--- src/rtl/uart_tx_arbiter.sv ---
// Purpose : round-robin share of one UART transmitter between N_REQ byte requesters.
// Latency : req in IDLE at cycle T -> gnt/tx_start at T+1; done pulse at T+FRAME_LEN+2.
// Backpressure: req is a level, sampled only in IDLE; losers simply keep req high.
//
// Ports:
//   clk, rst          clock (rising edge) and asynchronous active-high reset
//   req, req_data     per-requester request level and byte (requester i at [i*DATA_W +: DATA_W])
//   gnt               one-hot grant, high for the whole frame
//   done              one-cycle pulse on the granted bit after an error-free frame
//   tx_start, tx_data transmitter enable and latched byte
//   tx_busy           transmitter busy status
//   err, err_clr      sticky protocol error and its synchronous clear
module uart_tx_arbiter #(
  parameter int N_REQ     = 4,
  parameter int DATA_W    = 8,
  parameter int FRAME_LEN = 11,
  parameter int GAP_LEN   = 2
) (
  input  logic                    clk,
  input  logic                    rst,
  input  logic [N_REQ-1:0]        req,
  input  logic [N_REQ*DATA_W-1:0] req_data,
  output logic [N_REQ-1:0]        gnt,
  output logic [N_REQ-1:0]        done,
  output logic                    tx_start,
  output logic [DATA_W-1:0]       tx_data,
  input  logic                    tx_busy,
  output logic                    err,
  input  logic                    err_clr
);

  localparam int PTR_W   = (N_REQ > 1) ? $clog2(N_REQ) : 1;
  localparam int CNT_MAX = (FRAME_LEN > GAP_LEN) ? FRAME_LEN : GAP_LEN;
  localparam int CNT_W   = $clog2(CNT_MAX + 1);

  // The IDLE arbitration cycle is itself the last low cycle of the guard gap,
  // so the GAP state only covers GAP_LEN-1 cycles. With GAP_LEN=1 the GAP
  // state is skipped entirely and done pulses in the IDLE cycle instead.
  localparam int GAP_LAST_I = (GAP_LEN > 1) ? GAP_LEN - 2 : 0;

  localparam logic [CNT_W-1:0] FRAME_LAST = CNT_W'(FRAME_LEN);
  localparam logic [CNT_W-1:0] GAP_LAST   = CNT_W'(GAP_LAST_I);
  localparam logic [PTR_W-1:0] PTR_LAST   = PTR_W'(N_REQ - 1);
  localparam logic [PTR_W:0]   N_REQ_EXT  = (PTR_W+1)'(N_REQ);
  localparam logic [N_REQ-1:0] ONE_HOT0   = {{(N_REQ-1){1'b0}}, 1'b1};

  typedef enum logic [1:0] {
    S_IDLE = 2'd0,
    S_SEND = 2'd1,
    S_GAP  = 2'd2
  } state_t;

  state_t             state;
  logic [CNT_W-1:0]   cnt;
  logic [PTR_W-1:0]   ptr;
  logic [PTR_W-1:0]   cur;       // index of the requester owning the current frame

  logic               any_req;
  logic [PTR_W-1:0]   win_idx;
  logic [DATA_W-1:0]  win_data;
  logic [PTR_W:0]     cand;
  logic               busy_fail;
  logic [PTR_W-1:0]   cur_next;
  state_t             after_frame;

  // Round-robin search starting at ptr. Walking the offsets from highest to
  // lowest lets the nearest asserted requester overwrite any farther one.
  always_comb begin
    any_req = 1'b0;
    win_idx = '0;
    cand    = '0;
    for (int i = N_REQ - 1; i >= 0; i--) begin
      cand = {1'b0, ptr} + (PTR_W+1)'(i);
      if (cand >= N_REQ_EXT) begin
        cand = cand - N_REQ_EXT;
      end
      if (req[cand[PTR_W-1:0]]) begin
        any_req = 1'b1;
        win_idx = cand[PTR_W-1:0];
      end
    end
  end

  always_comb begin
    win_data = '0;
    for (int i = 0; i < N_REQ; i++) begin
      if (win_idx == PTR_W'(i)) begin
        win_data = req_data[i*DATA_W +: DATA_W];
      end
    end
  end

  // cnt=0 is the cycle the transmitter first sees tx_start, so it may still
  // be idle there; from cnt=1 through the STOP cycle it must report busy.
  assign busy_fail   = (cnt != '0) && !tx_busy;
  assign cur_next    = (cur == PTR_LAST) ? '0 : cur + 1'b1;
  assign after_frame = (GAP_LEN > 1) ? S_GAP : S_IDLE;

  always_ff @(posedge clk or posedge rst) begin
    if (rst) begin
      state    <= S_IDLE;
      cnt      <= '0;
      ptr      <= '0;
      cur      <= '0;
      gnt      <= '0;
      done     <= '0;
      tx_start <= 1'b0;
      tx_data  <= '0;
      err      <= 1'b0;
    end else begin
      done <= '0;
      // A busy-check failure later in this block overrides the clear.
      if (err_clr) begin
        err <= 1'b0;
      end

      case (state)
        S_IDLE: begin
          if (any_req) begin
            state    <= S_SEND;
            cnt      <= '0;
            cur      <= win_idx;
            gnt      <= ONE_HOT0 << win_idx;
            tx_data  <= win_data;
            tx_start <= 1'b1;
          end
        end

        S_SEND: begin
          if (busy_fail) begin
            // Abort: release the transmitter, skip done, but still move
            // the pointer so a broken requester cannot monopolise the line.
            err      <= 1'b1;
            tx_start <= 1'b0;
            gnt      <= '0;
            tx_data  <= '0;
            ptr      <= cur_next;
            cnt      <= '0;
            state    <= after_frame;
          end else if (cnt == FRAME_LAST) begin
            tx_start <= 1'b0;
            gnt      <= '0;
            done     <= ONE_HOT0 << cur;
            ptr      <= cur_next;
            cnt      <= '0;
            state    <= after_frame;
          end else begin
            cnt <= cnt + 1'b1;
          end
        end

        S_GAP: begin
          if (cnt == GAP_LAST) begin
            state <= S_IDLE;
            cnt   <= '0;
          end else begin
            cnt <= cnt + 1'b1;
          end
        end

        default: begin
          state <= S_IDLE;
        end
      endcase
    end
  end

endmodule

--- config.mk ---
export PLATFORM = asap7
export DESIGN_NAME = uart_tx_arbiter
export DESIGN_NICKNAME = d
export VERILOG_FILES = /design/src/rtl/uart_tx_arbiter.sv
export SDC_FILE = /design/constraint.sdc
export NUM_CORES = 1
export LEC_CHECK = 0
export BUFFER_PORTS_ARGS = -buffer_cell BUFx2_ASAP7_75t_R
export CORE_AREA = 1.5 1.5 9.4 9.6
export CORNER = TC
export DETAILED_ROUTE_END_ITERATION = 6
export DIE_AREA = 0 0 10.9 11.1
export GPL_TIMING_DRIVEN = 0
export SLEW_MARGIN = 20
export SYNTH_ARGS = -nofsm -noshare
export SYNTH_HDL_FRONTEND = slang
export SYNTH_SLANG_ARGS = --single-unit
export TNS_END_PERCENT = 5
--- constraint.sdc ---
# times in ps, capacitances in fF
create_clock -name clk -period 334 [get_ports clk]
set_clock_uncertainty 20 [all_clocks]
set_input_delay 50.1 -clock clk [delete_from_list [all_inputs] [get_ports clk]]
set_output_delay 50.1 -clock clk [all_outputs]
set_load 3 [all_outputs]
==> impl_summary.txt, run 1 <==
----------------------------------------------------
[Status]
  Status ... completed

[Cells and area]
  Synthesis-to-layout area growth ... 35.2%
  Layout filler cell count ... about 360
  Register area ... around 11 sq um
  Area of the multi-input gates ... approximately 11 sq um
  Core Util, Final ... 0.532
  Share of post-route cells with drive strength above 1 ... 0.411
  Post-layout nets ... between 300 and 400
  Antenna cells ... 0

[Worst setup path]
  Capture instance of the worst register-to-register path ... tx_data[0]
  Worst setup path category ... reg2reg
  Largest fanout on the critical path ... 9
  Worst reg2reg path depth ... 6
  Startpoint class of the critical path ... register
  Source of the critical timing path ... ptr[1]
  Worst reg-to-reg setup slack ... around 18 ps
  Worst Path Required ... approximately 350 ps
  Data arrival time of the critical path ... ~330 ps
  Start of the worst register-to-register path ... ptr[1]
  Kind of capture point of the worst setup path ... register

[Yosys]
  Ys async rst share ... 1.00
  Post-synthesis average cell area ... roughly 0.14 sq um
  Commonest register cell after synthesis ... DFFASRHQNx1
  Synthesized flop and latch total ... 28
  Cell area after synthesis ... ~24 sq um
  Number of synthesis warnings ... 1
  Number of distinct library cells after synthesis ... 30
  Post-synthesis instance total ... 180
  Sequential share of the synthesized area ... 0.437

[Die]
  Die X-Extent ... 10.9 um
  Row cnt ... 29
  Chip height ... roughly 11 um
  Core box area ... slightly above 60 sq um
  I/O pin cnt ... 58
  Total die area ... approximately 120 sq um
  Starting utilization of the core area ... 0.394

[Pwr]
  VDD IR-drop max ... around 3.3 mV
  Power per standard cell area ... 15,600 nW/um^2
  Overall Power ... between 500 and 600 uW
  P_leak ... between 0.02 and 0.025 uW

[Timing]
  Worst max-slew margin expressed relative to the limit ... 0.676
  Final cycle utilization of the critical path ... 0.946
  Final number of hold-violating endpoints ... 0
  Summed negative setup slack over all endpoints ... 0 ps
  Clock period minus final worst setup slack ... 316 ps
  Final setup violation count ... 0
  RSZ-0062 raised after global routing ... false
  Peak Freq ... approximately 3200 MHz
  Measured slew at the worst slew-check pin ... between 100 and 150 ps
  Max-slew violation total from the final report ... 0
  Setup WS post-layout ... 18.2 ps

[Min path]
  Depth of the worst hold-timing path ... 4
  Path class of the lowest-slack min-delay path ... in2reg
  End point of the worst hold path ... err
  Worst hold path startpoint ... err_clr

[Detailed routing]
  Initial DRC count ... 45
  Antenna Nets Post-Route ... 0
  Via density per instance ... a little under 6
  Total vias in the final route ... slightly below 2,000
  Routed length on M3 ... roughly 250 um
  Number of search-and-repair iterations in the first detailed-routing pass ... 4
  DRC Markers ... 0
  Total M4 wirelength after detailed routing ... 41 um
  Wirelength per Cell ... 1.65 um
  Post-Route WL ... between 500 and 600 um
  M2 Wirelength ... around 230 um

[Placed design]
  HPWL after detailed placement ... between 400 and 500 um
  Pre-CTS setup slack ... around 24 ps
  Count of buffers from port buffering ... between 50 and 60
  Routability-driven placement congestion ratio ... slightly above 0.5

[Run]
  Max Cap Violations ... 0

[CTS]
  Number of clock sinks seen by CTS ... 28
  Clock input transition at the sequential cells of the worst setup and hold paths ... ~49 ps
  Root Buffer Master ... BUFx2
  CTS tree ... built
  Number of levels in the clock H-tree ... 1
  Clock Latency Late Sink ... between 50 and 60 ps
  Buffers from clock root to sink, at most ... 2
  # resized after CTS ... 0
  Number of clock buffers inserted by TritonCTS ... 3

[Global route]
  Overall track demand over capacity in global routing ... 0.0571
  First-pass GRT wire length ... just over 900 um
  Maximum number of pins on one net before global-route repair ... 29
  Via count of the first global-routing pass ... ~1,800
  Overflow left after global routing ... 0

----------------------------------------------------
## cell usage in the layout, fill, tap and decap left out, drive strengths merged
master     netlist  routed
AND2             6       6
AND3             6       6
AND4             9       9
AO21            21      21
AO22             2       2
AO221            8       8
AO32             2       2
AOI211           1       1
AOI221           1       1
BUF              5      79
DFFASRHQN       28      28
INV             35      36
NAND2            9       9
NOR2             4       4
OA21             8       8
OA211            2       2
OAI21            6       6
OAI22            3       3
OR2              8       8
OR3             12      12
OR4              2       2
TIEHI            1      28
XOR2             1       1
## worst max-delay path, stage by stage, from the launching register on
cell,delay [ps]
DFFASRHQNx1,88
AND2x2,34
AO21x2,26
AOI221x1,51
OR3x1,30
AND4x1,30
AO221x2,22
## cells in the mapped netlist, types with 2 or more instances
cell,n,area share
AND2x2,6,0.022
AND3x1,6,0.022
AND4x1,9,0.038
AO21x1,20,0.072
AO221x2,7,0.046
AO32x1,2,0.0096
BUFx6f,3,0.018
DFFASRHQNx1,28,0.44
INVx1,34,0.061
NAND2x1,9,0.032
NOR2x1,3,0.011
OA211x2,2,0.0096
OA21x2,8,0.034
OAI21x1,6,0.029
OAI22x1,3,0.018
OR2x2,8,0.029
OR3x1,12,0.043
OR4x1,2,0.0084
## where the power goes
group          total (uW)  internal (uW)  switching (uW)
Clock                41.2           10.7            30.5
Combinational         308            151             157
Sequential            163            134            29.2
Total                 512            295             217
## timing repair
action                    CTS  global route
hold buffers                9             2
setup buffers               0             0
hold endpoints to repair    8            10
## state kept, by name (all words and copies together), names as in the netlist
name	count
state	2
tx_start	1
cnt	4
ptr	2
err	1
cur	2
done	4
gnt	4
tx_data	8
## routing by layer
| layer | part of all wire | track usage |
|---|---|---|
| M2 | 0.41 | 0.130 |
| M3 | 0.44 | 0.109 |
| M4 | 0.073 | 0.0167 |
| M5 | 0.068 | 0.0223 |
| M6 | 0 | 0 |
| M7 | 0 | 0 |
## how the worst max path moves through the flow
stage	end	slack, ps
4_1_cts	tx_data[0]	19
3_3_place_gp	tx_data[2]	22
2_1_floorplan	tx_data[0]	45
5_1_grt	tx_data[2]	10
6_report	tx_data[0]	18
3_5_place_dp	tx_data[2]	24
## metrics by stage
stage	cell area (sq um)	hold slack [ps]	cells
global placement	31.3	36.2	322
detailed placement	31.3	37.1	322
finish	32.9	8.65	340
floorplan	25.5	26.8	207
global route	32.9	5.97	340
CTS	32.3	6.18	335
## cell type report
class,instances,area share
repair buffers,71,0.164
plain buffers,5,0.0191
well taps,58,0.0515
clock inverters,1,0.00222
clock buffers,3,0.00665
multi-input cells,111,0.349
tie cells,28,0.0373
inverters,35,0.0470
flip-flops and latches,28,0.323
## cell families after synthesis
family | share of synthesized area
and+or+nand+nor | 0.211
AOI/OAI and AO/OA | 0.255
buffers and inverters | 0.0894
DFF | 0.437
xor gates and xnor gates | 0.00660
other | 0.00180
No activity file was read; power rests on OpenSTA's default activity.
==> run 2: changes to the inputs <==
--- a/config.mk
+++ b/config.mk
@@ -11,6 +11,7 @@
 export DETAILED_ROUTE_END_ITERATION = 6
 export DIE_AREA = 0 0 10.9 11.1
 export GPL_TIMING_DRIVEN = 0
+export SETUP_SLACK_MARGIN = 50.0
 export SLEW_MARGIN = 20
 export SYNTH_ARGS = -nofsm -noshare
 export SYNTH_HDL_FRONTEND = slang
==> run 2 against run 1 <==
Via count rose by 5.9%. Combinational power rose by 14%. Routed wire length rose by 7.3%. Hold slack improved by 1.3 ps. Core utilization rose by 2.4 points. Critical path depth rose by 2. Largest cell class unchanged.
==> impl_summary.txt, run 2 (same netlist as run 1, synthesis figures left out) <==
----------------------------------------------------
[Status]
  Status ... completed

[CTS]
  Root Buffer Master ... BUFx2
  Number of clock buffers inserted by TritonCTS ... 3
  Number of clock sinks seen by CTS ... 28
  Clock Latency Late Sink ... 52 ps
  Clock input transition at the sequential cells of the worst setup and hold paths ... slightly below 50 ps
  Buffers from clock root to sink, at most ... 2
  Number of levels in the clock H-tree ... 1
  CTS tree ... built

[Timing]
  Max-slew violation total from the final report ... 0
  Peak Freq ... around 3300 MHz
  Final cycle utilization of the critical path ... 0.898
  RSZ-0062 raised after global routing ... true
  Final setup violation count ... 0
  Measured slew at the worst slew-check pin ... approximately 80 ps
  Clock period minus final worst setup slack ... 300 ps
  Worst max-slew margin expressed relative to the limit ... 0.749
  Hold slack ... between 9 and 10 ps
  Summed negative setup slack over all endpoints ... 0 ps
  Final number of hold-violating endpoints ... 0
  Setup WS post-layout ... between 30 and 40 ps

[Detailed routing]
  Total M4 wirelength after detailed routing ... 41 um
  Wirelength per Cell ... between 1.5 and 2 um
  Antenna Nets Post-Route ... 0
  Total vias in the final route ... around 2,100
  Routed length on M3 ... 278 um
  DRC Markers ... 0
  Post-Route WL ... 602 um
  Via density per instance ... 5.93
  Number of search-and-repair iterations in the first detailed-routing pass ... 2
  M2 Wirelength ... ~240 um
  Initial DRC count ... 50

[Global route]
  Overall track demand over capacity in global routing ... 0.0601
  Via count of the first global-routing pass ... a little under 2,000
  First-pass GRT wire length ... 946 um
  Maximum number of pins on one net before global-route repair ... 29
  Overflow left after global routing ... 0

[Die]
  Total die area ... around 120 sq um
  Die X-Extent ... 10.9 um
  Chip height ... between 10 and 15 um
  Core box area ... 61.7 sq um
  I/O pin cnt ... between 50 and 60
  Starting utilization of the core area ... 0.394
  Row cnt ... 29

[Cells and area]
  Leading cell types in the layout, fill and taps excluded ... BUFx2 (72), INVx1 (33), DFFASRHQNx1 (28), TIEHIx1 (28), AO21x1 (20)
  Layout filler cell count ... about 360
  Synthesis-to-layout area growth ... 41.2%
  Register area ... 10.6 sq um
  Post-layout nets ... ~340
  Antenna cells ... 0
  Max FFs per register ... 8
  Area of the multi-input gates ... 11.5 sq um
  Register with the highest flop count ... tx_data
  Layout Cell Area excl Fill ... around 34 sq um
  Most common library cell in the layout ignoring fill and taps ... BUFx2
  Share of post-route cells with drive strength above 1 ... 0.441
  Core Util, Final ... 0.556

[Placed design]
  Count of buffers from port buffering ... between 50 and 60
  Area after DPL ... 31.3 sq um
  HPWL after detailed placement ... around 450 um
  Pre-CTS setup slack ... between 20 and 25 ps
  Routability-driven placement congestion ratio ... slightly above 0.5

[Worst setup path]
  Startpoint class of the critical path ... register
  Start of the worst register-to-register path ... ptr[1]
  Largest fanout on the critical path ... 5
  Destination of the critical timing path ... tx_data[0]
  Capture instance of the worst register-to-register path ... tx_data[0]
  Data arrival time of the critical path ... ~330 ps
  Source of the critical timing path ... ptr[1]
  Worst reg2reg path depth ... 8
  Worst Path Required ... 366 ps
  Worst setup path category ... reg2reg
  Worst reg-to-reg setup slack ... about 34 ps
  Kind of capture point of the worst setup path ... register

[Pwr]
  VDD IR-drop max ... 3.31 mV
  Power per standard cell area ... approximately 16,000 nW/um^2
  P_leak ... between 0.02 and 0.025 uW

[Run]
  Max Cap Violations ... 0

[Min path]
  Path class of the lowest-slack min-delay path ... in2reg

----------------------------------------------------
run 2: routing by layer:
layer / up-vias / part of all wire / GRT usage
M7: - / 0 / 0
M6: 0 / 0 / 0
M5: 0 / 0.068 / 0.0247
M4: 37 / 0.068 / 0.0163
M3: 109 / 0.46 / 0.120
M2: 1122 / 0.40 / 0.131
M1: 824 / - / -
run 2: critical path, stage by stage (launching register included):
cell         delay, ps
DFFASRHQNx1         71
BUFx3               27
AND2x4              20
AO21x2              26
AO221x1             38
BUFx6f              23
AO21x1              22
AND4x1              16
AO221x2             34
run 2: area by class of cell:
type | count | share of cell area
Tie cell | 28 | 0.0357
Timing Repair Buffer | 84 | 0.195
Multi-Input combinational cell | 111 | 0.336
Clock buffer | 4 | 0.0115
Buffer | 5 | 0.0183
Tap cell | 58 | 0.0493
Inverter | 35 | 0.0455
Sequential cell | 28 | 0.309
run 2: worst min path at each step:
stage / startpoint / to / cells past startpoint
final: err_clr / err / 4
after global routing: err_clr / err / 4
after CTS: err_clr / err / 4
after detailed placement: gnt[1] / gnt[1] / 1
after global placement: gnt[3] / gnt[3] / 1
after floorplan: err_clr / err / 1
run 2: power breakdown:
| group | switching [uW] | internal, uW | total, uW | leakage [uW] |
|---|---|---|---|---|
| logic | 171 | 179 | 350 | 0.0188 |
| registers | 25.8 | 134 | 159 | 0.00453 |
| clock network | 30.1 | 19.4 | 49.6 | 0.000443 |
run 2: metrics by stage:
step / std cells / power [uW]
after floorplan: 207 / 413
after CTS: 349 / 558
after global routing: 353 / 582
final: 353 / 559
after detailed placement: 322 / 473
after global placement: 322 / 471
run 2: what timing repair did:
action,4_1_cts,5_1_grt
hold endpoints to repair,8,8
hold buffers,9,2
setup buffers,13,0
pin swaps,8,2
setup endpoints to repair,11,13
gates resized for setup,3,2
cloned,1,0
